**src/rtl/progmem_loader_if.sv**
```systemverilog
`default_nettype none
// ============================================================================
// Module      : progmem_loader_if
// Description : Byte-stream input and program-memory write port of the loader.
// Revision    : 1.0 - initial release
// ============================================================================
interface progmem_loader_if;
    logic [7:0]  i_byte;
    logic        i_byte_valid;
    logic        o_byte_ready;
    logic        o_we;
    logic [7:0]  o_addr;
    logic [39:0] o_data;

    // Loader side: consumes the byte stream, drives the memory write port.
    modport slave (
        input  i_byte,
        input  i_byte_valid,
        output o_byte_ready,
        output o_we,
        output o_addr,
        output o_data
    );

    // Stream source / memory side.
    modport master (
        output i_byte,
        output i_byte_valid,
        input  o_byte_ready,
        input  o_we,
        input  o_addr,
        input  o_data
    );
endinterface
`default_nettype wire

```
**src/rtl/progmem_loader.sv**
```systemverilog
`default_nettype none
// ============================================================================
// Module      : progmem_loader
// Description : Writes a framed, XOR-checksummed byte stream of 40-bit words
//               into program memory and gates CPU execution on success.
// Revision    : 1.0 - initial release
// ============================================================================
module progmem_loader #(
    parameter int TIMEOUT_CYCLES = 65535
) (
    input  logic            i_clk,
    input  logic            i_rst_n,
    input  logic            i_start,
    progmem_loader_if.slave bus,
    output logic            o_busy,
    output logic            o_done,
    output logic            o_error,
    output logic            o_cpu_run
);

    // Counter only has to reach TIMEOUT_CYCLES-1; the hit is decoded there.
    localparam int c_TMO_W = (TIMEOUT_CYCLES > 2) ? $clog2(TIMEOUT_CYCLES) : 1;
    localparam logic [c_TMO_W-1:0] c_TMO_LAST = c_TMO_W'(TIMEOUT_CYCLES - 1);

    localparam logic [2:0] c_ST_IDLE = 3'd0;
    localparam logic [2:0] c_ST_HDR  = 3'd1;
    localparam logic [2:0] c_ST_DATA = 3'd2;
    localparam logic [2:0] c_ST_CSUM = 3'd3;
    localparam logic [2:0] c_ST_DONE = 3'd4;
    localparam logic [2:0] c_ST_ERR  = 3'd5;

    logic [2:0]         r_state;
    logic [2:0]         w_state_nxt;
    logic               r_busy;
    logic               w_busy_nxt;

    logic [2:0]         r_byte_idx;
    logic [7:0]         r_word_idx;
    logic [7:0]         r_last_idx;
    logic [7:0]         r_acc;
    logic [31:0]        r_shift;
    logic [c_TMO_W-1:0] r_tmo;

    logic               r_we;
    logic [7:0]         r_addr;
    logic [39:0]        r_data;
    logic               r_done;
    logic               r_error;
    logic               r_cpu_run;

    logic               w_accept;
    logic               w_tmo_hit;
    logic               w_last_byte;
    logic               w_last_word;
    logic               w_csum_ok;
    logic               w_start;

    assign w_accept    = bus.i_byte_valid && r_busy;
    assign w_tmo_hit   = !w_accept && (r_tmo == c_TMO_LAST);
    assign w_last_byte = (r_byte_idx == 3'd4);
    assign w_last_word = (r_word_idx == r_last_idx);
    assign w_csum_ok   = (bus.i_byte == r_acc);
    assign w_start     = i_start && ((r_state == c_ST_IDLE) ||
                                     (r_state == c_ST_DONE) ||
                                     (r_state == c_ST_ERR));

    always_comb begin
        w_state_nxt = r_state;
        case (r_state)
            c_ST_IDLE, c_ST_DONE, c_ST_ERR: begin
                if (i_start) w_state_nxt = c_ST_HDR;
            end
            c_ST_HDR: begin
                if (w_accept)       w_state_nxt = c_ST_DATA;
                else if (w_tmo_hit) w_state_nxt = c_ST_ERR;
            end
            c_ST_DATA: begin
                if (w_accept) begin
                    if (w_last_byte && w_last_word) w_state_nxt = c_ST_CSUM;
                end else if (w_tmo_hit) begin
                    w_state_nxt = c_ST_ERR;
                end
            end
            c_ST_CSUM: begin
                if (w_accept)       w_state_nxt = w_csum_ok ? c_ST_DONE : c_ST_ERR;
                else if (w_tmo_hit) w_state_nxt = c_ST_ERR;
            end
            default: w_state_nxt = c_ST_IDLE;
        endcase
    end

    assign w_busy_nxt = (w_state_nxt == c_ST_HDR) ||
                        (w_state_nxt == c_ST_DATA) ||
                        (w_state_nxt == c_ST_CSUM);

    always_ff @(posedge i_clk or negedge i_rst_n) begin
        if (!i_rst_n) begin
            r_state <= c_ST_IDLE;
            r_busy  <= 1'b0;
        end else begin
            r_state <= w_state_nxt;
            r_busy  <= w_busy_nxt;
        end
    end

    always_ff @(posedge i_clk or negedge i_rst_n) begin
        if (!i_rst_n) begin
            r_byte_idx <= '0;
            r_word_idx <= '0;
            r_last_idx <= '0;
            r_acc      <= '0;
            r_shift    <= '0;
            r_tmo      <= '0;
            r_we       <= 1'b0;
            r_addr     <= '0;
            r_data     <= '0;
            r_done     <= 1'b0;
            r_error    <= 1'b0;
            r_cpu_run  <= 1'b0;
        end else begin
            r_we <= 1'b0;
            if (w_start) begin
                r_byte_idx <= '0;
                r_word_idx <= '0;
                r_acc      <= '0;
                r_tmo      <= '0;
                r_done     <= 1'b0;
                r_error    <= 1'b0;
                r_cpu_run  <= 1'b0;
            end else if (r_busy) begin
                if (w_accept) r_tmo <= '0;
                else          r_tmo <= r_tmo + 1'b1;

                if (w_tmo_hit) r_error <= 1'b0 | 1'b1;

                if (w_accept) begin
                    case (r_state)
                        c_ST_HDR: begin
                            // A count byte of 0 wraps to 255, i.e. 256 words.
                            r_acc      <= bus.i_byte;
                            r_last_idx <= bus.i_byte - 8'd1;
                        end
                        c_ST_DATA: begin
                            r_acc   <= r_acc ^ bus.i_byte;
                            r_shift <= {r_shift[23:0], bus.i_byte};
                            if (w_last_byte) begin
                                r_we       <= 1'b1;
                                r_addr     <= r_word_idx;
                                r_data     <= {r_shift, bus.i_byte};
                                r_byte_idx <= '0;
                                if (!w_last_word) r_word_idx <= r_word_idx + 8'd1;
                            end else begin
                                r_byte_idx <= r_byte_idx + 3'd1;
                            end
                        end
                        c_ST_CSUM: begin
                            if (w_csum_ok) begin
                                r_done    <= 1'b1;
                                r_cpu_run <= 1'b1;
                            end else begin
                                r_error   <= 1'b1;
                            end
                        end
                        default: ;
                    endcase
                end
            end
        end
    end

    assign bus.o_byte_ready = r_busy;
    assign bus.o_we         = r_we;
    assign bus.o_addr       = r_addr;
    assign bus.o_data       = r_data;
    assign o_busy           = r_busy;
    assign o_done           = r_done;
    assign o_error          = r_error;
    assign o_cpu_run        = r_cpu_run;

endmodule
`default_nettype wire

```
**src/flat_wrapper.sv**
```systemverilog
// flat-port wrapper written by rule: the top's interface ports become plain ports
module progmem_loader_flat 
#(
    parameter int TIMEOUT_CYCLES = 65535
)
  (i_clk, i_rst_n, i_start, o_busy, o_done, o_error, o_cpu_run, bus_i_byte, bus_i_byte_valid, bus_o_byte_ready, bus_o_we, bus_o_addr, bus_o_data);
  progmem_loader_if bus_i ();
  input  logic i_clk;
  input  logic i_rst_n;
  input  logic i_start;
  output logic o_busy;
  output logic o_done;
  output logic o_error;
  output logic o_cpu_run;
  input wire logic [$bits(bus_i.i_byte)-1:0] bus_i_byte;
  input wire logic [$bits(bus_i.i_byte_valid)-1:0] bus_i_byte_valid;
  output wire logic [$bits(bus_i.o_byte_ready)-1:0] bus_o_byte_ready;
  output wire logic [$bits(bus_i.o_we)-1:0] bus_o_we;
  output wire logic [$bits(bus_i.o_addr)-1:0] bus_o_addr;
  output wire logic [$bits(bus_i.o_data)-1:0] bus_o_data;
  assign bus_i.i_byte = bus_i_byte;
  assign bus_i.i_byte_valid = bus_i_byte_valid;
  assign bus_o_byte_ready = bus_i.o_byte_ready;
  assign bus_o_we = bus_i.o_we;
  assign bus_o_addr = bus_i.o_addr;
  assign bus_o_data = bus_i.o_data;
  progmem_loader #(.TIMEOUT_CYCLES(TIMEOUT_CYCLES)) u_core (.i_clk(i_clk), .i_rst_n(i_rst_n), .i_start(i_start), .bus(bus_i), .o_busy(o_busy), .o_done(o_done), .o_error(o_error), .o_cpu_run(o_cpu_run));
endmodule
```
**config.mk**
```make
export PLATFORM = asap7
export DESIGN_NAME = progmem_loader_flat
export DESIGN_NICKNAME = d
export VERILOG_FILES = /design/src/rtl/progmem_loader_if.sv /design/src/rtl/progmem_loader.sv /design/src/flat_wrapper.sv
export SDC_FILE = /design/constraint.sdc
export NUM_CORES = 1
export LEC_CHECK = 0
export BUFFER_PORTS_ARGS = -buffer_cell BUFx2_ASAP7_75t_R
export CORE_UTILIZATION = 54
export CORNER = WC
export CTS_CLUSTER_SIZE = 14
export DETAILED_ROUTE_END_ITERATION = 8
export PLACE_DENSITY = 0.78
export REMOVE_ABC_BUFFERS = 1
export SYNTH_ARGS = -nofsm -noshare
export SYNTH_HDL_FRONTEND = slang
export SYNTH_SLANG_ARGS = --single-unit
```
**constraint.sdc**
```tcl
# times in ps, capacitances in fF
create_clock -name i_clk -period 452 [get_ports i_clk]
set_clock_uncertainty 10 [all_clocks]
set_input_delay 0 -clock i_clk [delete_from_list [all_inputs] [get_ports i_clk]]
set_output_delay 0 -clock i_clk [all_outputs]
set_load 1 [all_outputs]
```
==> impl_metrics.toml, run 1 <==
[run_status]
status = "completed"

[synthesis]
synth_area_um2 = 96.8
synth_warnings = 1
synthArstFlopShare_pct = 100
yosys.area.top_type = "DFFASRHQNx1"
synth_top_area_share_pct = 50.9
syn-instance-count = 633
synth_area_leaders = "DFFASRHQNx1 (51%), OA21x2 (6.0%), XNOR2x2 (5.0%)"
yosysUniqueCellTypes = 35
synth-seq-cells = 130
synth_flop_cell = "DFFASRHQNx1"
synth_seq_area_share_pct = 50.9
synth.avg_cell_area_um2 = 0.153

[run]
max_cap_viol_count = 0

[floorplanning]
die_area_um2 = 237
die_w_um = 15.4
io_pins = 66
die-height_um = 15.4
start_util_pct = 54.9
core_um2 = 176
fp-row-count = 49

[sta]
worstMarginPinSlew_ps = 170
timing.setup.tns_ps = 0
min_period_over_period_pct = 98.6
fmax_ghz = 2.24
finalHoldViolCount = 0
finalSetupViolations = 0
layout_min_cycle_time_ps = 446
relSlewSlack_pct = 47.0
setup_ws_ps = 6.42
drv_slew = 0

[final_layout]
antenna_cells = 0
final_cells = 1012
fill_cells = 856
drive_gt1_share_pct = 39.5
nNetsFinal = 913
areaGrowthSynthToFinish_pct = 23.5
post-route-util_pct = 67.8

[route]
drt_iter0_drc = 177
viasPerCell = 6.69
drc = 0
finalWirelength_um = 1830
vias = 6773
route.antenna.remaining_nets = 0
first_pass_iters = 4
wl_per_cell_um = 1.81

[hold_path]
hp-class = "input port to async pin"

[place]
dp_hpwl_um = 1260
port_buffers = 65
place_ws_ps = 0.393
placedCellCount = 931
gp_congestion = 0.577

[grt]
grt_overflow_total = 0
grt_max_degree = 66
grt_pass1_vias = 6226
grt_use_total_pct = 9.54
grt_pass1_wl_um = 3000

[setup_path]
worstPathCellList = "INVx3 -> OR5x1 -> AOI211x1 -> BUFx3 -> AO21x1 -> AND3x1"
critPathBufInv = 2
crit_family = "simple AND/OR/NAND/NOR gates"
worstSetupStartpointType = "register"
crit_arrival_ps = 524
critical_path_class = "register to register"
cpPeakStageDelay_ps = 112
critPathMaxFanout = 8
slowest_stage = "OR5x1"
worstSetupEndpointType = "register"
cp.required_ps = 530

[power_and_ir_drop]
p_per_area_nw_per_um2 = 10100
p_leak_uw = 1.24
peakVddDrop_uv = 3570

[clocking]
cts_tree = "built"
clk_transition_reported_paths_ps = 23
cts.htree.levels = 4
root_buffer = "BUFx4"
cts_buffer_depth = 2
cts_sinks = 130
cts_buffers = 17
clk_latency_ps = 123
-- where the power goes --
| group | internal (uW) | switching (uW) |
|---|---|---|
| Combinational | 254 | 213 |
| Sequential | 402 | 75.8 |
| Clock | 150 | 117 |
| Total | 806 | 406 |
-- timing repair --
action                                  in CTS  in global routing
pin swaps                                    0                  1
endpoints found under the hold margin      118                  1
setup buffers                                2                  2
cloned                                       0                  0
endpoints found under the setup margin      13                 40
hold buffers                                44                  1
-- worst paths after layout --
kind                                   start              endpoint  slack (ps)  cells after the start
max                        u_core.r_state[2]  u_core.r_word_idx[1]           6                      6
min                                  i_rst_n    u_core.r_shift[17]           4                      6
max reg2reg                u_core.r_state[2]  u_core.r_word_idx[1]           6                      6
min reg2reg                  u_core.r_tmo[9]       u_core.r_tmo[9]          71                      1
max in group asynchronous            i_rst_n       u_core.r_acc[7]         345                      6
min in group i_clk             bus_i_byte[5]  u_core.bus.o_data[5]           9                      5
-- per-layer routing --
metal | wire, um | GRT usage (%)
M5 | 49 | 2.85
M6 | 0 | 0
M3 | 970 | 20.2
M4 | 180 | 2.25
M7 | 0 | 0
M2 | 633 | 21.3
-- cell usage after synthesis, types with 2 or more instances --
library cell	number
XNOR2x2	30
OA211x2	5
AOI21x1	34
NOR3x1	2
BUFx3	5
OR3x1	16
AOI211x1	4
BUFx2	29
AND3x1	14
OAI22x1	8
OR4x1	9
NAND2x1	53
OR4x2	2
DFFASRHQNx1	130
OR5x1	6
OA22x2	9
AND2x2	42
AND5x1	4
XOR2x2	2
AO21x1	35
AND4x1	10
INVx2	4
NOR2x1	15
OR2x2	12
OAI21x1	10
OA21x2	57
AO211x2	2
BUFx6f	4
INVx1	74
-- layout make-up --
| cell class | instances | area, um^2 | area share (%) |
|---|---|---|---|
| clock inverters | 12 | 1.43 | 1.19 |
| well taps | 98 | 2.86 | 2.39 |
| flip-flops and latches | 130 | 49.3 | 41.2 |
| tie cells | 130 | 5.69 | 4.75 |
| inverters | 79 | 3.56 | 2.97 |
| clock buffers | 20 | 3.82 | 3.19 |
| repair buffers | 158 | 12.0 | 10.0 |
| multi-input cells | 385 | 41.0 | 34.3 |
-- through the flow --
stage	hold WS (ps)	total power (uW)	cell area [um^2]
after global placement	35.7	921	111
after CTS	0.156	1210	119
final	4.24	1210	120
after floorplan	-38.2	806	99.3
after global routing	3.14	1260	120
after detailed placement	36.3	933	111
-- tightest hold or removal path: stages --
cell and delay [ps]:
BUFx2 19, BUFx2 23, BUFx2 23, BUFx5 26, BUFx2 35, BUFx6f 55
-- cells by family after synthesis --
kind of cell / synth area share (%)
and+or+nand+nor: 17.8
AOI/OAI and AO/OA: 19.1
DFF: 50.9
buffers and inverters: 6.90
xor gates and xnor gates: 5.30
other: 0.0452
-- cells in the final DEF (no fill, tap or decap), types with 6 or more instances in the layout --
cell           n
NOR2x1        15
OAI22x1        8
DFFASRHQNx1  130
INVx1         73
OR4x1          9
OA21x2        57
AND3x1        13
XNOR2x2       30
OR5x1          6
OR2x2         12
AND4x1        10
OR3x1         16
AO21x1        35
BUFx10        17
NAND2x1       52
OAI21x1       10
AOI21x1       34
AND2x2        41
BUFx2        149
TIEHIx1      130
OA22x2         9
-- sequential cells by signal, indices dropped and copies added, names as in the netlist, 3 cells and up --
name               count
u_core.r_byte_idx      3
u_core.bus.o_addr      8
u_core.r_acc           8
u_core.r_state         3
u_core.r_tmo          16
u_core.bus.o_data     40
u_core.r_word_idx      8
u_core.r_shift        32
u_core.r_last_idx      8
Power figures use the tool's default switching activity.
==> run 2: changes to the inputs <==
--- a/config.mk
+++ b/config.mk
@@ -11,6 +11,7 @@
 export CTS_CLUSTER_SIZE = 14
 export DETAILED_ROUTE_END_ITERATION = 8
 export PLACE_DENSITY = 0.78
+export RECOVER_POWER = 50
 export REMOVE_ABC_BUFFERS = 1
 export SYNTH_ARGS = -nofsm -noshare
 export SYNTH_HDL_FRONTEND = slang
==> impl_metrics.toml, run 2 (same netlist as run 1, synthesis figures left out) <==
[run_status]
status = "complete, but fails checks"
violations = "max-slew violations"

[clocking]
cts_buffer_depth = 2
clk_latency_ps = 123
root_buffer = "BUFx4"
cts_tree = "built"
clk_transition_reported_paths_ps = 23
cts_buffers = 17
cts_sinks = 130
cts.htree.levels = 4

[place]
place_ws_ps = 0.393
dp_hpwl_um = 1260
gp_congestion = 0.577
port_buffers = 65
place_area_um2 = 111
placedCellCount = 931

[setup_path]
cp.required_ps = 531
worstSetupStartpointType = "register"
critical_path_class = "register to register"
critPathMaxFanout = 8
worstSetupEndpointType = "register"
crit_arrival_ps = 523

[final_layout]
post-route-util_pct = 67.7
fin_area_um2 = 119
nNetsFinal = 913
antenna_cells = 0
final_common_cell = "BUFx2"
areaGrowthSynthToFinish_pct = 23.3
final_cells = 1012
final_cell_mix = "BUFx2 (152), DFFASRHQNx1 (130), TIEHIx1 (130)"
drive_gt1_share_pct = 39.5
largest_reg_flops = 40

[grt]
grt_overflow_total = 0
grt_pass1_wl_um = 3000
grt_use_total_pct = 9.54
grt_pass1_vias = 6226
grt_max_degree = 66

[route]
wl_per_cell_um = 1.80
route.antenna.remaining_nets = 0
viasPerCell = 6.58
first_pass_iters = 6
vias = 6657
drt_iter0_drc = 148
drc = 0
finalWirelength_um = 1830

[power_and_ir_drop]
p_leak_uw = 1.23
p_per_area_nw_per_um2 = 10200
peakVddDrop_uv = 3570
power_uw = 1210

[sta]
finalHoldViolCount = 0
fmax_ghz = 2.25
worstMarginPinSlew_ps = 450
layout_min_cycle_time_ps = 445
relSlewSlack_pct = -40.6
finalSetupViolations = 0
drv_slew = 66
min_period_over_period_pct = 98.4
setup_ws_ps = 7.27

[floorplanning]
die-height_um = 15.4
fp-row-count = 49
io_pins = 66
core_um2 = 176
die_w_um = 15.4
die_area_um2 = 237
start_util_pct = 54.9

[run]
max_cap_viol_count = 0

[hold_path]
hp-class = "input port to register"
[run 2: metal layers]
layer  vias up  GRT usage (%)  wire length, um
M7           -              0                0
M2        3670           21.3              628
M5           0           2.85               48
M3         425           20.2              973
M6           0              0                0
M4          60           2.25              175
M1        2502              -                -
[run 2: what timing repair did]
action / in CTS / in global routing
setup buffers: 2 / 2
pin swaps: 0 / 1
endpoints found under the hold margin: 118 / 1
hold buffers: 44 / 1
gates cloned: 0 / 0
endpoints found under the setup margin: 13 / 40
[run 2: final timing paths]
kind,startpoint,to,slack [ps],cells past startpoint
min in group asynchronous,i_rst_n,u_core.r_last_idx[7],45,6
setup / recovery,u_core.r_state[2],u_core.r_word_idx[1],7,6
hold / removal,bus_i_byte[6],u_core.bus.o_data[6],9,5
setup reg to reg,u_core.r_state[2],u_core.r_word_idx[1],7,6
hold reg to reg,u_core.r_tmo[9],u_core.r_tmo[9],71,1
max in group asynchronous,i_rst_n,u_core.r_acc[2],220,6
[run 2: power breakdown]
part | switching [uW] | leakage [uW] | internal [uW]
Clock | 117 | 0.0988 | 150
Sequential | 75.8 | 0.292 | 402
Combinational | 213 | 0.838 | 254
Total | 406 | 1.23 | 806
[run 2: final cells by class]
type                       instances  area, um^2
inverter                          79        3.56
fill                             860        57.1
sequential                       130        49.3
tie                              130        5.69
timing repair buffer             158        11.8
clock buffer                      20        3.82
multi-input combinational        385        41.0
clock inverter                    12        1.43
tap                               98        2.86
[run 2: worst max-delay path, stage by stage (launching register included)]
cell         delay [ps]
DFFASRHQNx1          98
INVx3                24
OR5x1               111
AOI211x1             55
BUFx3                44
AO21x1               28
AND3x1               38
[run 2: stage by stage]
step	setup TNS (ps)	hold WS [ps]
final	0	8.68
after detailed placement	0	36.3
after CTS	0	0.156
after floorplan	-20329	-38.2
after global placement	0	35.7
after global routing	-0.633	3.14
==> run 3: changes to the inputs <==
--- a/config.mk
+++ b/config.mk
@@ -6,11 +6,11 @@
 export NUM_CORES = 1
 export LEC_CHECK = 0
 export BUFFER_PORTS_ARGS = -buffer_cell BUFx2_ASAP7_75t_R
-export CORE_UTILIZATION = 54
+export CORE_UTILIZATION = 45
 export CORNER = WC
 export CTS_CLUSTER_SIZE = 14
 export DETAILED_ROUTE_END_ITERATION = 8
-export PLACE_DENSITY = 0.78
+export PLACE_DENSITY = 0.67
 export RECOVER_POWER = 50
 export REMOVE_ABC_BUFFERS = 1
 export SYNTH_ARGS = -nofsm -noshare
==> impl_metrics.toml, run 3 (same netlist as run 1, synthesis figures left out) <==
[run_status]
status = "complete, but fails checks"
violations = "max-slew violations"

[floorplanning]
io_pins = 66
start_util_pct = 45.4
die_area_um2 = 278
core_um2 = 213
die-height_um = 16.7
die_w_um = 16.7
fp-row-count = 54

[setup_path]
crit_arrival_ps = 512
worstSetupEndpointType = "register"
critPathMaxFanout = 8
r2r_cells = 6
worstSetupStartpointType = "register"
critical_path_class = "register to register"
cp.required_ps = 523

[clocking]
cts_sinks = 130
root_buffer = "BUFx4"
cts_tree = "built"
clk_transition_reported_paths_ps = 24
cts_buffer_depth = 2
cts.htree.levels = 4
clk_latency_ps = 123
cts_buffers = 17

[sta]
drv_slew = 61
worstMarginPinSlew_ps = 414
finalSetupViolations = 0
relSlewSlack_pct = -29.4
fmax_ghz = 2.27
layout_min_cycle_time_ps = 440
rsz0062_at_grt = "false"
finalHoldViolCount = 0
min_period_over_period_pct = 97.4

[grt]
grt_overflow_total = 0
grt_max_degree = 61
grt_pass1_vias = 6253
grt_use_total_pct = 8.22
grt_pass1_wl_um = 3000

[final_layout]
areaGrowthSynthToFinish_pct = 23.7
nNetsFinal = 908
drive_gt1_share_pct = 39.1
post-route-util_pct = 56.2
final_common_cell = "BUFx2"
largest_reg_flops = 40
final_cell_mix = "BUFx2 (146), DFFASRHQNx1 (130), TIEHIx1 (130)"
antenna_cells = 0

[route]
wl_per_cell_um = 1.80
first_pass_iters = 4
viasPerCell = 6.51
route.antenna.remaining_nets = 0
finalWirelength_um = 1830
drt_iter0_drc = 149
vias = 6619
drc = 0

[place]
dp_hpwl_um = 1290
gp_congestion = 0.560
port_buffers = 65

[power_and_ir_drop]
power_uw = 1200
peakVddDrop_uv = 2970
p_leak_uw = 1.22
p_per_area_nw_per_um2 = 10000

[run]
max_cap_viol_count = 0

[hold_path]
whs_path_depth = 6
hp-class = "input port to register"
==> run 3: critical path, cell delays in order (launching register included) <==
cell	delay, ps
DFFASRHQNx1	106
BUFx3	42
XNOR2x2	52
OR4x1	67
AND2x2	52
OA22x2	47
OAI22x1	22
==> run 3: area by class of cell <==
class / count / area, um^2
fillers: 1076 / 93.5
tie cells: 130 / 5.69
well taps: 108 / 3.15
clock inverters: 14 / 2.35
multi-input cells: 385 / 40.9
clock buffers: 18 / 3.44
repair buffers: 153 / 11.5
flip-flops and latches: 130 / 49.3
inverters: 79 / 3.54
==> run 3: through the flow <==
step / area, um^2 / setup WS (ps) / setup TNS (ps) / hold slack [ps] / std cells
after CTS: 120 / 7.16 / 0 / 2.03 / 1015
final: 120 / 11.6 / 0 / 5.69 / 1017
after global routing: 120 / 0.646 / 0 / 3.46 / 1017
after detailed placement: 111 / 5.68 / 0 / 33.1 / 940
after global placement: 111 / 14.4 / 0 / 31.1 / 940
after floorplan: 99.3 / -364 / -20329 / -38.2 / 724
==> run 3: repair_timing <==
action	in CTS	in global routing
pin swaps	0	1
hold endpoints to repair	150	1
hold buffers	42	1
setup buffers	1	1
setup endpoints to repair	6	18
==> run 3: power breakdown <==
| part | leakage [uW] | switching (uW) | internal (uW) | total, uW |
|---|---|---|---|---|
| combinational | 0.832 | 211 | 250 | 462 |
| clock | 0.0963 | 124 | 140 | 265 |
| sequential | 0.292 | 74.9 | 402 | 477 |
| total | 1.22 | 410 | 793 | 1200 |
==> run 3: per-layer routing <==
layer,vias up,GRT usage (%),wire [um]
M1,2492,-,-
M7,-,0,0
M2,3691,18.7,687
M4,77,2.00,137
M5,0,2.51,58
M6,0,0,0
M3,359,17.0,950
==> run 3: path summary, 6_finish.rpt <==
path / startpoint / end / slack [ps]
min in group asynchronous: i_rst_n / u_core.r_shift[13] / 39
max reg2reg: u_core.r_state[0] / u_core.r_acc[4] / 12
max in group asynchronous: i_rst_n / u_core.r_shift[11] / 234
max: u_core.r_state[0] / u_core.r_acc[4] / 12
min reg2reg: u_core.o_done / u_core.o_done / 74
min: bus_i_byte_valid / u_core.r_tmo[15] / 6
